[src/rtl/tia_graphics_pkg.sv]
// Shared constants and helpers for the TIA player graphics shifter.
package tia_graphics_pkg;

  localparam logic [1:0] SCALE_1 = 2'b00;
  localparam logic [1:0] SCALE_2 = 2'b01;
  localparam logic [1:0] SCALE_4 = 2'b10;
  localparam logic [1:0] SCALE_8 = 2'b11;

  // Number of clocks each pixel is held, minus one.
  function automatic logic [2:0] stretch_last(input logic [1:0] code);
    case (code)
      SCALE_1: return 3'd0;
      SCALE_2: return 3'd1;
      SCALE_4: return 3'd3;
      default: return 3'd7;
    endcase
  endfunction

  function automatic int idx_width(input int width);
    return (width <= 2) ? 1 : $clog2(width);
  endfunction

endpackage

[src/rtl/tia_graphics_serializer_channel.sv]
// One player channel: bit index, stretch counter, busy flag and pixel mux.
// Reflection is only built when TIA_GRAPHICS_REFLECT_EN is defined.
module tia_graphics_serializer_channel
  import tia_graphics_pkg::*;
#(
  parameter int WIDTH = 8
) (
  input  logic             clk,
  input  logic             reset_n,
  input  logic [WIDTH-1:0] sel,
  input  logic             refl,
  input  logic             start,
  input  logic [1:0]       scale,
  output logic             pix,
  output logic             busy
);

  localparam int            IW       = idx_width(WIDTH);
  localparam logic [IW-1:0] LAST_IDX = IW'(WIDTH - 1);

  logic [IW-1:0] idx_q, idx_d;
  logic [2:0]    cnt_q, cnt_d;
  logic [1:0]    scale_q, scale_d;
  logic          busy_q, busy_d;
  logic [IW-1:0] bit_sel;

  always_ff @(posedge clk or negedge reset_n) begin
    if (!reset_n) begin
      idx_q   <= '0;
      cnt_q   <= '0;
      scale_q <= SCALE_1;
      busy_q  <= 1'b0;
    end else begin
      idx_q   <= idx_d;
      cnt_q   <= cnt_d;
      scale_q <= scale_d;
      busy_q  <= busy_d;
    end
  end

  // A start always wins, so a start while busy restarts from bit 0.
  always_comb begin
    idx_d   = idx_q;
    cnt_d   = cnt_q;
    scale_d = scale_q;
    busy_d  = busy_q;
    if (start) begin
      idx_d   = '0;
      cnt_d   = '0;
      scale_d = scale;
      busy_d  = 1'b1;
    end else if (busy_q) begin
      if (cnt_q == stretch_last(scale_q)) begin
        cnt_d = '0;
        if (idx_q == LAST_IDX) begin
          idx_d  = '0;
          busy_d = 1'b0;
        end else begin
          idx_d = idx_q + IW'(1);
        end
      end else begin
        cnt_d = cnt_q + 3'd1;
      end
    end
  end

`ifdef TIA_GRAPHICS_REFLECT_EN
  assign bit_sel = refl ? idx_q : (LAST_IDX - idx_q);
`else
  logic unused_refl;
  assign unused_refl = refl;
  assign bit_sel     = LAST_IDX - idx_q;
`endif

  assign pix  = busy_q & sel[bit_sel];
  assign busy = busy_q;

endmodule

[src/rtl/tia_player_graphics_shifter.sv]
// TIA player graphics: new/old register pairs with cross-channel copy, feeding
// one serializer per channel. Optional reflection via TIA_GRAPHICS_REFLECT_EN.
module tia_player_graphics_shifter
  import tia_graphics_pkg::*;
#(
  parameter int WIDTH    = 8,
  parameter int CHANNELS = 2
) (
  input  logic                  clk,
  input  logic                  reset_n,
  input  logic [WIDTH-1:0]      d,
  input  logic [CHANNELS-1:0]   wr,
  input  logic [CHANNELS-1:0]   vdel,
  input  logic [CHANNELS-1:0]   refl,
  input  logic [CHANNELS-1:0]   start,
  input  logic [2*CHANNELS-1:0] scale,
  output logic [CHANNELS-1:0]   pix,
  output logic [CHANNELS-1:0]   busy
);

  logic [WIDTH-1:0] gfx_new_q [CHANNELS];
  logic [WIDTH-1:0] gfx_new_d [CHANNELS];
  logic [WIDTH-1:0] gfx_old_q [CHANNELS];
  logic [WIDTH-1:0] gfx_old_d [CHANNELS];

  always_ff @(posedge clk or negedge reset_n) begin
    if (!reset_n) begin
      gfx_new_q <= '{default: '0};
      gfx_old_q <= '{default: '0};
    end else begin
      gfx_new_q <= gfx_new_d;
      gfx_old_q <= gfx_old_d;
    end
  end

  // Old copies always take the pre-edge new value of the neighbouring channel.
  always_comb begin
    gfx_new_d = gfx_new_q;
    gfx_old_d = gfx_old_q;
    for (int k = 0; k < CHANNELS; k++) begin
      if (wr[k]) begin
        gfx_new_d[k]                  = d;
        gfx_old_d[(k + 1) % CHANNELS] = gfx_new_q[(k + 1) % CHANNELS];
      end
    end
  end

  for (genvar k = 0; k < CHANNELS; k++) begin : g_chan
    logic [WIDTH-1:0] sel;
    assign sel = vdel[k] ? gfx_old_q[k] : gfx_new_q[k];

    tia_graphics_serializer_channel #(
      .WIDTH (WIDTH)
    ) u_ser (
      .clk     (clk),
      .reset_n (reset_n),
      .sel     (sel),
      .refl    (refl[k]),
      .start   (start[k]),
      .scale   (scale[2*k +: 2]),
      .pix     (pix[k]),
      .busy    (busy[k])
    );
  end

endmodule
[config.mk]
export PLATFORM = ihp-sg13g2
export DESIGN_NAME = tia_player_graphics_shifter
export DESIGN_NICKNAME = d
export VERILOG_FILES = /design/src/rtl/tia_graphics_pkg.sv /design/src/rtl/tia_graphics_serializer_channel.sv /design/src/rtl/tia_player_graphics_shifter.sv
export SDC_FILE = /design/constraint.sdc
export NUM_CORES = 1
export LEC_CHECK = 0
export ABC_AREA = 1
export BUFFER_PORTS_ARGS = -buffer_cell sg13g2_buf_2
export CORE_AREA = 20 20 124 148
export CTS_CLUSTER_DIAMETER = 120
export DETAILED_ROUTE_END_ITERATION = 7
export DIE_AREA = 0 0 144 168
export GPL_TIMING_DRIVEN = 0
export MAX_ROUTING_LAYER = Metal4
export PLACE_DENSITY = 0.63
export SLEW_MARGIN = 20
export SYNTH_ARGS = -nofsm -noshare
export SYNTH_HDL_FRONTEND = slang
export SYNTH_HIERARCHICAL = 1
export SYNTH_SLANG_ARGS = --single-unit
[constraint.sdc]
create_clock -name clk -period 1.15 [get_ports clk]
set_clock_uncertainty 0.05 [all_clocks]
set_input_delay 0.0575 -clock clk [delete_from_list [all_inputs] [get_ports clk]]
set_output_delay 0.0575 -clock clk [all_outputs]
set_load 0.01 [all_outputs]
* Word-level counts from Yosys, hierarchy flattened
Cells that the tools add are included.
** Word-level totals
- Flip-flop bits (word level) :: 50
- Bits in latches :: 0
- Memory bits (writable) :: 0
- Memory bits (read-only) :: 0
- Input bits :: 22
- Output and inout bits :: 4
- Logic and storage cells :: 72
- Memories :: 0
** Cells by class
- $add $sub $neg :: 6
- Multiply operators :: 0
- Divide/modulo/power cells :: 0
- Order comparisons :: 2
- Eq/ne operators :: 8
- Shift operators :: 0
- Mux-type cells :: 34
- Bitwise logic cells :: 2
- Reduce and logical (&&, ||, !) cells :: 8
** Operators with widths (number)
- $mux W3 :: 18
- $pmux W3 S3 :: 2
- $mux W8 :: 2
- $add A3 B1 Y3 const B :: 4
- $mux W1 :: 10
- $lt A3 B4 Y1 const B :: 2
- $reduce_bool A2 Y1 :: 4
- $bmux W1 S3 :: 2
- $eq A3 B3 Y1 :: 2
- $eq A3 B3 Y1 const B :: 2
- $sub A3 B3 Y3 const A :: 2
- $eq A2 B1 Y1 const B :: 2
- $eq A2 B2 Y1 const B :: 2
- $logic_not A2 Y1 :: 2
- $reduce_and A2 Y1 :: 2
- $and A1 B1 Y1 :: 2

* Longest topological paths before layout
Gate-level depths: netlist (run 1).
- Word-level depth :: 8
- Gate-level depth with buffers :: 10
- Gate-level depth less buffers :: 9

* Cells and area by module
Netlist (run 1), hierarchy kept.
** By module, submodules not included
- tia_player_graphics_shifter :: instances 1, cells an instance 188, area an instance 3084.5 um2, seq. area each 1567.6 um2
- tia_graphics_serializer_channel :: instances 2, cells an instance 70, area an instance 1003.3 um2, seq. area each 440.9 um2

* Worst setup path before layout (run 1)
OpenSTA, ideal clock, no wires.
- Path kind :: reg2reg
- Start point :: register g_chan[0].u_ser.scale_q[1]
- End point :: register g_chan[0].u_ser.idx_q[2]
- Library setup time :: 0.119 ns
- Data arrival time :: 0.655 ns
- Data required time :: 0.981 ns
- Setup slack :: 0.325 ns
- Stages on the path, launching flop included :: 8
- Buffers on the path :: 0
- Clock period less this slack :: 0.825 ns
- Cells stage by stage :: dfrbpq_1 > nand2_1 > xnor2_1 > nand3_1 > nand2_1 > nand2_2 > nand2_1 > nand2_1
** On the way
- Cells in the longest elaborated chain, start to end :: 7
- Elaborated cells between the ends (all ways) :: 9
- Those cells by class :: 3 x eq/ne; 3 x mux; 3 x reduce/logical
** RTL lines
- from (decl) :: RTL line tia_graphics_serializer_channel.sv:23 : logic [1:0] scale_q, scale_d;
- from (signal assigned) :: RTL line tia_graphics_serializer_channel.sv:36 : scale_q <= scale_d;
- $eq A2 B2 Y1, or another cell as far along :: RTL line tia_graphics_pkg.sv:11 : case (code)
- $pmux W3 S3 * :: RTL line tia_graphics_pkg.sv:11
- $mux W3 * :: RTL line tia_graphics_serializer_channel.sv:52 : end else if (busy_q) begin
- $mux W3 * :: RTL line tia_graphics_serializer_channel.sv:47 : if (start) begin
- $eq A3 B3 Y1 * :: RTL line tia_graphics_serializer_channel.sv:53 : if (cnt_q == stretch_last(scale_q)) begin
- $reduce_bool A2 Y1 (no source line) *
- $reduce_and A2 Y1 (no source line) *
- to (signal assigned) :: RTL line tia_graphics_serializer_channel.sv:34 : idx_q <= idx_d;
- to (decl) :: RTL line tia_graphics_serializer_channel.sv:21 : logic [IW-1:0] idx_q, idx_d;
Mark *: on every way between the ends. The rest lies on a longest branch, timed or not. The select of a mux whose other input is x is not followed.
A chain may end at the register's enable or synchronous reset.

* Worst setup path after layout (run 1)
- Start point :: register gfx_new_q[12] (netlist name)
- End point :: output port pix[0]
** On the way
- Cells in the longest elaborated chain, start to end :: 4
** RTL lines
- from (decl) :: RTL line tia_player_graphics_shifter.sv:21 : logic [WIDTH-1:0] gfx_new_q [CHANNELS];
- from (signal assigned) :: RTL line tia_player_graphics_shifter.sv:31 : gfx_new_q <= gfx_new_d;
- $mux W8 :: RTL line tia_player_graphics_shifter.sv:50 : assign sel = vdel[k] ? gfx_old_q[k] : gfx_new_q[k];
- named net g_chan[0].sel[4] :: RTL line tia_player_graphics_shifter.sv:49 : logic [WIDTH-1:0] sel;
- $bmux W1 S3 :: RTL line tia_graphics_serializer_channel.sv:75 : assign pix = busy_q & sel[bit_sel];
- $mux W1 (implied by the code) :: RTL line tia_graphics_serializer_channel.sv:75
- $and A1 B1 Y1 :: RTL line tia_graphics_serializer_channel.sv:75
- to (decl) :: RTL line tia_player_graphics_shifter.sv:17 : output logic [CHANNELS-1:0] pix,
The timed path passes the listed nets, and every way through them passes these cells. The select of a mux whose other input is x is not followed.

==> results of run 1 <==
## power by group through the flow
stage	logic (mW)	clock network, mW	registers (mW)
CTS	0.587	0.725	2.64
global route	0.670	0.783	2.67
detailed placement	0.555	0	2.67
floorplan	0.413	0	2.65
global placement	0.530	0	2.67
finish	0.595	0.697	2.65
## per-stage QoR
step	hold slack [ns]	utilization, %	setup TNS (ns)
2_1_floorplan	0.105	-	0
3_5_place_dp	0.191	41.5	0
6_report	0.0249	45.4	0
4_1_cts	0.00910	44.5	0
3_3_place_gp	0.184	40.7	0
5_1_grt	0.0150	45.4	-0.0384
## worst max-delay path: stages (launching register included)
cell and delay (ns):
dfrbpq_2 0.21, nand2_2 0.06, nand2_2 0.04, inv_2 0.03, a21oi_2 0.06, o21ai_1 0.06, o21ai_1 0.05, o21ai_1 0.08
nor2b_1 0.07, buf_2 0.10
## registers in the layout, summed over array words and instances (netlist names)
name and cells:
gfx_new_q 16, g_chan.u_ser/idx_q 6, gfx_old_q 16, g_chan.u_ser/scale_q 4, g_chan.u_ser/busy 2, g_chan.u_ser/cnt_q 6
## kinds of logic after synthesis
logic type	after synthesis
flops	50
xor+xnor	14
compound gates	16
simple gates	208
buf+inv	34
mux	6
## routing by layer
metal	wire length (µm)	GRT usage, %	vias up
Metal2	4470	12.5	932
Metal5	0	-	-
Metal1	-	-	1182
Metal4	54	0	0
Metal3	3430	7.14	11
## cell usage in the layout (no fill, tap or decap), drive strengths merged
cell / instances
nand2: 174
nand3: 6
nand2b: 2
a22oi: 2
nor3: 2
nand4: 8
buf: 52
xnor2: 12
inv: 32
nor2b: 4
mux2: 6
nor2: 12
dlygate4sd3: 15
xor2: 2
a21oi: 6
dfrbpq: 50
o21ai: 8
## worst paths after layout
path,slack (ns),startpoint,endpoint
setup reg to reg,0.18,g_chan[0].u_ser/scale_q[1]$_DFFE_PN0P_,g_chan[0].u_ser/idx_q[2]$_DFFE_PN0P_
setup / recovery,0.07,gfx_new_q[12]$_DFFE_PN0P_,pix[0]
hold reg to reg,0.24,gfx_old_q[2]$_DFFE_PN0P_,gfx_old_q[2]$_DFFE_PN0P_
max in group asynchronous,0.58,reset_n,g_chan[0].u_ser/cnt_q[2]$_DFFE_PN0P_
min in group asynchronous,0.16,reset_n,gfx_new_q[14]$_DFFE_PN0P_
hold / removal,0.02,start[1],g_chan[1].u_ser/scale_q[0]$_DFFE_PN0P_
## layout make-up
class                           instances  area, µm²  area share, %
Timing Repair Buffer                   50        533           9.09
Clock buffer                            9        131           2.23
Inverter                               26        178           3.03
Clock inverter                          6       32.7          0.557
Multi-Input combinational cell        244       2240           38.1
Buffer                                  8        276           4.70
Sequential cell                        50       2480           42.3
## what timing repair did
item	in CTS	in global routing
endpoints found under the setup margin	2	2
endpoints found under the hold margin	32	1
gates resized for setup	2	29
pin swaps	0	5
setup buffers	0	2
hold buffers	14	1
==> results.cfg, run 1 <==
[outcome]
status = finished, final reports clean

[placed_design]
gp_congestion = 0.622
portBuffers = 19
place_inst = 361
preCtsSetupSlack_ns = 0.115
dpl_cell_area_um2 = 5370
dp_hpwl_mm = 6.08

[global_routing]
grt_usage_pct = 6.59
antenna_found_initial = 0
grt_pass1_vias = 2270
grt-ovfl-total = 0
grt_pass1_wl_mm = 13.2
grt_max_degree = 9

[synthesis]
synth_mux_area_share_pct = 2.21
synth_cell_types = 23
synth_top_cell_area_share_pct = 48.1
synth.net_count = 350
yosysWarningCount = 5
synth_compound_area_share_pct = 2.92
synth_area_leaders = dfrbpq_1 (48%), nand2_1 (19%), nand2_2 (9.0%)
yosys.area_share.simple_pct = 34.0
synth_area_per_cell_um2 = 15.5
synth-seq-cells = 50
synth_comb_area_leader = simple AND/OR/NAND/NOR gates
seq_area_frac_synth_pct = 48.1
synth_flop_cell = dfrbpq_1
netlist_area_um2 = 5090
synth_top_cell_by_area = dfrbpq_1
synthTopCellsByCount = nand2_1 (132), dfrbpq_1 (50), nand2_2 (42)
synth_xor_area_share_pct = 3.99
synthCells = 328
synth_most_common_cell = nand2_1

[sta]
max_freq_ghz = 0.926
rsz0062_at_grt = true
finalHoldViolations = 0
timing.final.crit_share_pct = 93.9
layout_min_cycle_time_ns = 1.08
maxSlewViolCount = 0
setup_viol_count_final = 0
relSlewSlack_pct = 88.9
setup_ws_ns = 0.0700
worstMarginPinSlew_ns = 0.277
drv_fanout = 0

[layout]
antenna_cells = 0
final.fill_count = 785
stdcell_area_um2 = 5870
area_delta_synth_final_pct = 15.2
drive_above_1_share_pct = 30.3
finalNetCount = 411
stdcell_count = 393

[clocking]
ctsLongestPathBuffers = 2
ctsRootBufferMaster = buf_4
clock_latency_ns = 0.23
clk_pin_slew_ns = 0.05
cts_sinks = 50
htree_num_levels = 3
cts_tree = built
cts_buffers = 9

[die]
die_x_um = 144
core_um2 = 12900
nWellTaps = 0
core.rowCount = 33
die_y_um = 168
start_util_pct = 39.4
ioPinCount = 26
dieArea_um2 = 24200

[drt]
drc = 0
vias = 2125
drtPass1Iterations = 4
wl_mm = 7.96
ant_nets = 0
wl_per_cell_um = 20.2
drt-initial-drc-count = 86
viasPerCell = 5.41

[critical_path]
reg2regPathDepth = 6
worstPathRequired_ns = 1.04
critical_path_class = reg -> out
critPathMaxFanout = 3
start_kind = flip-flop
cp_data_arrival_time_ns = 0.97
critPathCaptureType = output pin

[power_and_ir_drop]
comb_power_share_pct = 15.1
powerDensity_nw_per_um2 = 673
intPower_mw = 3.17
power_mw = 3.95
swShare_pct = 19.8
power.clock.fraction_pct = 17.7
p_sw_uw = 780
cellLeakagePower_nw = 477
pwr-share-seq_pct = 67.3
peakVddDrop_mv = 6.57

[job]
drv_cap = 0

[hold_path]
holdPathStages = 2
hold_class = in -> reg
No activity file was read; power rests on OpenSTA's default activity.
==> run 2: changes to the inputs <==
--- a/config.mk
+++ b/config.mk
@@ -7,10 +7,10 @@
 export LEC_CHECK = 0
 export ABC_AREA = 1
 export BUFFER_PORTS_ARGS = -buffer_cell sg13g2_buf_2
-export CORE_AREA = 20 20 124 148
+export CORE_AREA = 20 20 134 137
 export CTS_CLUSTER_DIAMETER = 120
 export DETAILED_ROUTE_END_ITERATION = 7
-export DIE_AREA = 0 0 144 168
+export DIE_AREA = 0 0 154 157
 export GPL_TIMING_DRIVEN = 0
 export MAX_ROUTING_LAYER = Metal4
 export PLACE_DENSITY = 0.63
==> constraint.sdc (replaced) <==
create_clock -name clk -period 1.25 [get_ports clk]
set_clock_uncertainty 0.05 [all_clocks]
set_input_delay 0.0625 -clock clk [delete_from_list [all_inputs] [get_ports clk]]
set_output_delay 0.0625 -clock clk [all_outputs]
set_load 0.01 [all_outputs]
==> run 2 against run 1 <==
  * Total power fell by 8.5%
  * Highest routed layer unchanged
  * Largest cell class unchanged
  * Die area is essentially flat
  * Flip-flop and latch count unchanged
  * Critical endpoint unchanged
  * Clock power down 8.6%
  * Global-route usage is 0.40 points higher
  * Critical path depth stayed put
==> results.cfg, run 2 (synthesis gave the netlist of run 1 again) <==
[die]
start_util_pct = 39.5
die_x_um = 154
dieArea_um2 = 24200
core_um2 = 12900
die_y_um = 157
nWellTaps = 0
ioPinCount = 26
core.rowCount = 30

[power_and_ir_drop]
peakVddDrop_mv = 6.80
cellLeakagePower_nw = 474
powerDensity_nw_per_um2 = 625
power_mw = 3.61

[critical_path]
crit_chain = nand2_1 > nand2_1 > inv_1 > a21oi_1 > o21ai_1 > o21ai_1 > o21ai_1 > nor2b_1 > buf_2
cp_data_arrival_time_ns = 1.00
reg2regPathDepth = 5
cpLargestDelayFamily = compound AO/OA/AOI/OAI gates
cp-startpoint = gfx_new_q[12]$_DFFE_PN0P_
critPathMaxFanout = 3
start_kind = flip-flop
worstPathRequired_ns = 1.14
rr_startpoint = g_chan[1].u_ser/scale_q[1]$_DFFE_PN0P_
crit_path_end = pix[0]
max_stage_delay_ns = 0.22
critPathCaptureType = output pin
path_common_cell = o21ai_1
crit_slowest_cell = dfrbpq_1
path_depth = 9
r2r_end = g_chan[1].u_ser/idx_q[2]$_DFFE_PN0P_
path_buf_inv = 2
rrSetupSlack_ns = 0.21
critical_path_class = reg -> out

[layout]
layout_common_cells = nand2_1 (132), dfrbpq_1 (47), nand2_2 (42), inv_1 (26), buf_2 (19)
stdcell_count = 391
top_regs = gfx_new_q x16, gfx_old_q x16
drive_above_1_share_pct = 23.8
finalNetCount = 409
antenna_cells = 0
layout.cells.most_common = nand2_1
final-seq-area_um2 = 2450
area_delta_synth_final_pct = 13.6
multi_input_area_um2 = 2200
final.fill_count = 800

[drt]
wl_per_cell_um = 21.3
viasPerCell = 5.53
drc = 0
wl_mm = 8.32
ant_nets = 0
drt-initial-drc-count = 92
vias = 2162
drtPass1Iterations = 4

[sta]
worstMarginPinSlew_ns = 0.275
setup_viol_count_final = 0
drv_fanout = 0
maxSlewViolCount = 0
hold_ws_ns = 0.0235
rsz0062_at_grt = false
relSlewSlack_pct = 89.0
setup_ws_ns = 0.134
finalHoldViolations = 0
max_freq_ghz = 0.896
layout_min_cycle_time_ns = 1.12
timing.final.crit_share_pct = 89.3
tns_ns = 0

[global_routing]
grt_usage_pct = 6.99
antenna_found_initial = 0
grt_pass1_wl_mm = 13.9
grt_max_degree = 9
grt-ovfl-total = 0
grt_pass1_vias = 2308

[clocking]
ctsRootBufferMaster = buf_4
cts_sinks = 50
cts_buffers = 9
post-cts-setup-buffer-count = 0
clock_latency_ns = 0.23
clk_pin_slew_ns = 0.05
ctsLongestPathBuffers = 2
htree_num_levels = 3
cts_tree = built

[hold_path]
hold_class = in -> reg
hold_start = start[0]

[placed_design]
preCtsSetupSlack_ns = 0.175
dp_hpwl_mm = 6.28
gp_congestion = 0.612
portBuffers = 19
place_inst = 361

[outcome]
status = finished, final reports clean

[job]
drv_cap = 0
## run 2: changes by cell type in the layout (fill, tap and decap cells not counted), moves of 7 or more
cell / previous run / this run
nand2_2: 49 / 42
dfrbpq_1: 33 / 47
nand2_1: 125 / 132
dfrbpq_2: 17 / 3
## run 2: worst min-delay path by stage
stage,to,slack [ns],cells past startpoint
2_1_floorplan,g_chan[0].u_ser/busy$_DFF_PN0_,0.11,0
3_3_place_gp,gfx_new_q[1]$_DFFE_PN0P_,0.19,3
3_5_place_dp,gfx_new_q[0]$_DFFE_PN0P_,0.20,3
4_1_cts,g_chan[0].u_ser/scale_q[0]$_DFFE_PN0P_,0.01,2
5_1_grt,g_chan[0].u_ser/scale_q[0]$_DFFE_PN0P_,0.003,2
6_report,g_chan[0].u_ser/scale_q[0]$_DFFE_PN0P_,0.02,2
## run 2: final cells by class
type | instances | share of cell area (%)
Sequential cell | 50 | 42.5
Multi-Input combinational cell | 244 | 38.0
Timing Repair Buffer | 48 | 8.97
Buffer | 8 | 4.77
Inverter | 26 | 3.01
Clock buffer | 9 | 2.26
Clock inverter | 6 | 0.565
## run 2: repair_timing
item / CTS / global route
resized for setup: 0 / 5
endpoints found under the hold margin: 32 / 0
hold buffers: 15 / 0
setup endpoints to repair: 0 / 2
## run 2: per-stage QoR
stage,area [µm²],util (%)
3_5_place_dp,5370,41.6
4_1_cts,5770,44.8
2_1_floorplan,5090,-
3_3_place_gp,5260,40.8
6_report,5780,44.8
5_1_grt,5780,44.8
## run 2: report_power, final
group | switching, mW | internal (mW) | total (mW)
Combinational | 0.273 | 0.271 | 0.544
Clock | 0.357 | 0.280 | 0.637
Sequential | 0.0880 | 2.34 | 2.43
Total | 0.717 | 2.90 | 3.61
## run 2: metal layers
| metal | vias up | GRT usage [%] | wire length (µm) |
|---|---|---|---|
| Metal3 | 18 | 8.10 | 3740 |
| Metal4 | 0 | 0 | 78 |
| Metal5 | - | - | 0 |
| Metal2 | 961 | 12.5 | 4500 |
| Metal1 | 1183 | - | - |
==> run 3: changes to the inputs <==
--- a/config.mk
+++ b/config.mk
@@ -6,14 +6,14 @@
 export NUM_CORES = 1
 export LEC_CHECK = 0
 export ABC_AREA = 1
-export BUFFER_PORTS_ARGS = -buffer_cell sg13g2_buf_2
 export CORE_AREA = 20 20 134 137
 export CTS_CLUSTER_DIAMETER = 120
 export DETAILED_ROUTE_END_ITERATION = 7
 export DIE_AREA = 0 0 154 157
+export DONT_BUFFER_PORTS = 1
 export GPL_TIMING_DRIVEN = 0
 export MAX_ROUTING_LAYER = Metal4
-export PLACE_DENSITY = 0.63
+export PLACE_DENSITY = 0.6
 export SLEW_MARGIN = 20
 export SYNTH_ARGS = -nofsm -noshare
 export SYNTH_HDL_FRONTEND = slang
==> run 3 against run 2 <==
  * The run now ends with max-fanout violations unresolved
  * Wire length decreased by 3.1%
  * Critical path type unchanged
  * Critical endpoint is now pix[1]
  * Flip-flop and latch count unchanged
  * Global-route usage decreased by 0.28 points
  * Sequential power about the same
  * Die area unchanged
==> results.cfg, run 3 (synthesis gave the netlist of run 1 again) <==
[die]
core_um2 = 12900
dieArea_um2 = 24200
core.rowCount = 30
die_y_um = 157
ioPinCount = 26
start_util_pct = 39.5
nWellTaps = 0
die_x_um = 154

[power_and_ir_drop]
peakVddDrop_mv = 13.2
comb_power_share_pct = 14.8
p_sw_uw = 712
intPower_mw = 2.90
power.clock.fraction_pct = 17.9
swShare_pct = 19.7
pwr-share-seq_pct = 67.4
cellLeakagePower_nw = 484
powerDensity_nw_per_um2 = 631
power_mw = 3.61

[sta]
worstMarginPinSlew_ns = 0.268
finalHoldViolations = 0
max_freq_ghz = 0.896
hold_ws_ns = 0.238
tns_ns = 0
maxSlewViolCount = 0
relSlewSlack_pct = 89.3
drv_fanout = 1
setup_viol_count_final = 0
timing.final.crit_share_pct = 89.3
setup_ws_ns = 0.134
layout_min_cycle_time_ns = 1.12
rsz0062_at_grt = false

[critical_path]
crit_slowest_cell = dfrbpq_1
cp-startpoint = g_chan[1].u_ser/idx_q[2]$_DFFE_PN0P_
path_depth = 6
cp_data_arrival_time_ns = 1.00
reg2regPathDepth = 6
worstPathRequired_ns = 1.14
crit_path_end = pix[1]
start_kind = flip-flop
critical_path_class = reg -> out
critPathMaxFanout = 6
crit_chain = inv_1 > a21oi_1 > o21ai_1 > o21ai_1 > o21ai_1 > nor2b_1
path_common_cell = o21ai_1
r2r_end = g_chan[1].u_ser/idx_q[2]$_DFFE_PN0P_
max_stage_delay_ns = 0.25
rrSetupSlack_ns = 0.25
critPathCaptureType = output pin
rr_startpoint = g_chan[1].u_ser/scale_q[1]$_DFFE_PN0P_
path_buf_inv = 1
cpLargestDelayFamily = compound AO/OA/AOI/OAI gates

[clocking]
htree_num_levels = 3
ctsLongestPathBuffers = 2
clk_pin_slew_ns = 0.05
cts_tree = built
ctsRootBufferMaster = buf_4
clock_latency_ns = 0.23
post-cts-setup-buffer-count = 0
cts_buffers = 9
cts_sinks = 50

[drt]
wl_per_cell_um = 21.6
wl_mm = 8.06
drtPass1Iterations = 4
drc = 0
drt-initial-drc-count = 68
vias = 2077
ant_nets = 0
viasPerCell = 5.57

[layout]
layout_common_cells = nand2_1 (132), dfrbpq_1 (50), nand2_2 (42), inv_1 (27), dlygate4sd3_1 (23)
stdcell_area_um2 = 5720
layout.cells.most_common = nand2_1
drive_above_1_share_pct = 19.0
antenna_cells = 0
final.fill_count = 779
fin_util_pct = 44.3
finalNetCount = 391
multi_input_area_um2 = 2200
stdcell_count = 373
area_delta_synth_final_pct = 12.4
final-seq-area_um2 = 2450
top_regs = gfx_new_q x16, gfx_old_q x16

[global_routing]
antenna_found_initial = 0
grt_max_degree = 51
grt_usage_pct = 6.71
grt_pass1_wl_mm = 13.3
grt_pass1_vias = 2252
grt-ovfl-total = 0

[outcome]
status = finished, violations left
violations = max-fanout violations

[placed_design]
portBuffers = 0
place_inst = 334
gp_congestion = 0.618
dpl_cell_area_um2 = 5130
preCtsSetupSlack_ns = 0.209
dp_hpwl_mm = 5.76

[job]
drv_cap = 0

[hold_path]
hold_class = reg -> reg
## run 3: changes by cell type in the layout (fill, tap and decap cells not counted), moves of 3 or more
cell,previous run,this run
buf_2,19,0
dfrbpq_1,47,50
buf_1,14,6
dfrbpq_2,3,0
dlygate4sd3_1,15,23
## run 3: power groups by stage
stage | combinational (mW) | clock (mW) | sequential, mW
6_report | 0.533 | 0.644 | 2.43
5_1_grt | 0.593 | 0.719 | 2.44
4_1_cts | 0.508 | 0.663 | 2.43
3_5_place_dp | 0.451 | 0 | 2.46
3_3_place_gp | 0.435 | 0 | 2.46
2_1_floorplan | 0.380 | 0 | 2.44
## run 3: cell type report
type / instances / share of cell area [%]
clock inverters: 6 / 0.571
inverters: 26 / 3.01
clock buffers: 9 / 2.28
repair buffers: 30 / 8.12
flip-flops and latches: 50 / 42.8
plain buffers: 8 / 4.82
multi-input cells: 244 / 38.4
## run 3: routing by layer
layer | track usage [%] | wire length (µm) | share of wire (%) | up-vias
Metal3 | 7.96 | 3710 | 46 | 15
Metal1 | - | - | - | 1142
Metal4 | 0 | 84 | 1.0 | 0
Metal5 | - | 0 | 0 | -
Metal2 | 11.7 | 4270 | 53 | 920
## run 3: repair_timing
action                     4_1_cts  5_1_grt
setup endpoints to repair        0        1
resized for setup                0        1
hold buffers                    22        2
hold endpoints to repair        92       50
## run 3: worst min path at each step
stage | depth (start not counted) | slack [ns] | start | endpoint
2_1_floorplan | 0 | 0.11 | reset_n | g_chan[0].u_ser/busy$_DFF_PN0_
3_3_place_gp | 2 | 0.12 | d[7] | gfx_new_q[15]$_DFFE_PN0P_
3_5_place_dp | 2 | 0.12 | d[6] | gfx_new_q[14]$_DFFE_PN0P_
4_1_cts | 0 | -0.11 | reset_n | gfx_new_q[3]$_DFFE_PN0P_
5_1_grt | 2 | 0.25 | gfx_old_q[2]$_DFFE_PN0P_ | gfx_old_q[2]$_DFFE_PN0P_
6_report | 2 | 0.24 | gfx_old_q[10]$_DFFE_PN0P_ | gfx_old_q[10]$_DFFE_PN0P_
## run 3: worst reg2reg max path, delay by kind of cell (launching register included)
family,cells,stage delay [ns]
and+or+nand+nor,6,0.58
DFF,1,0.25
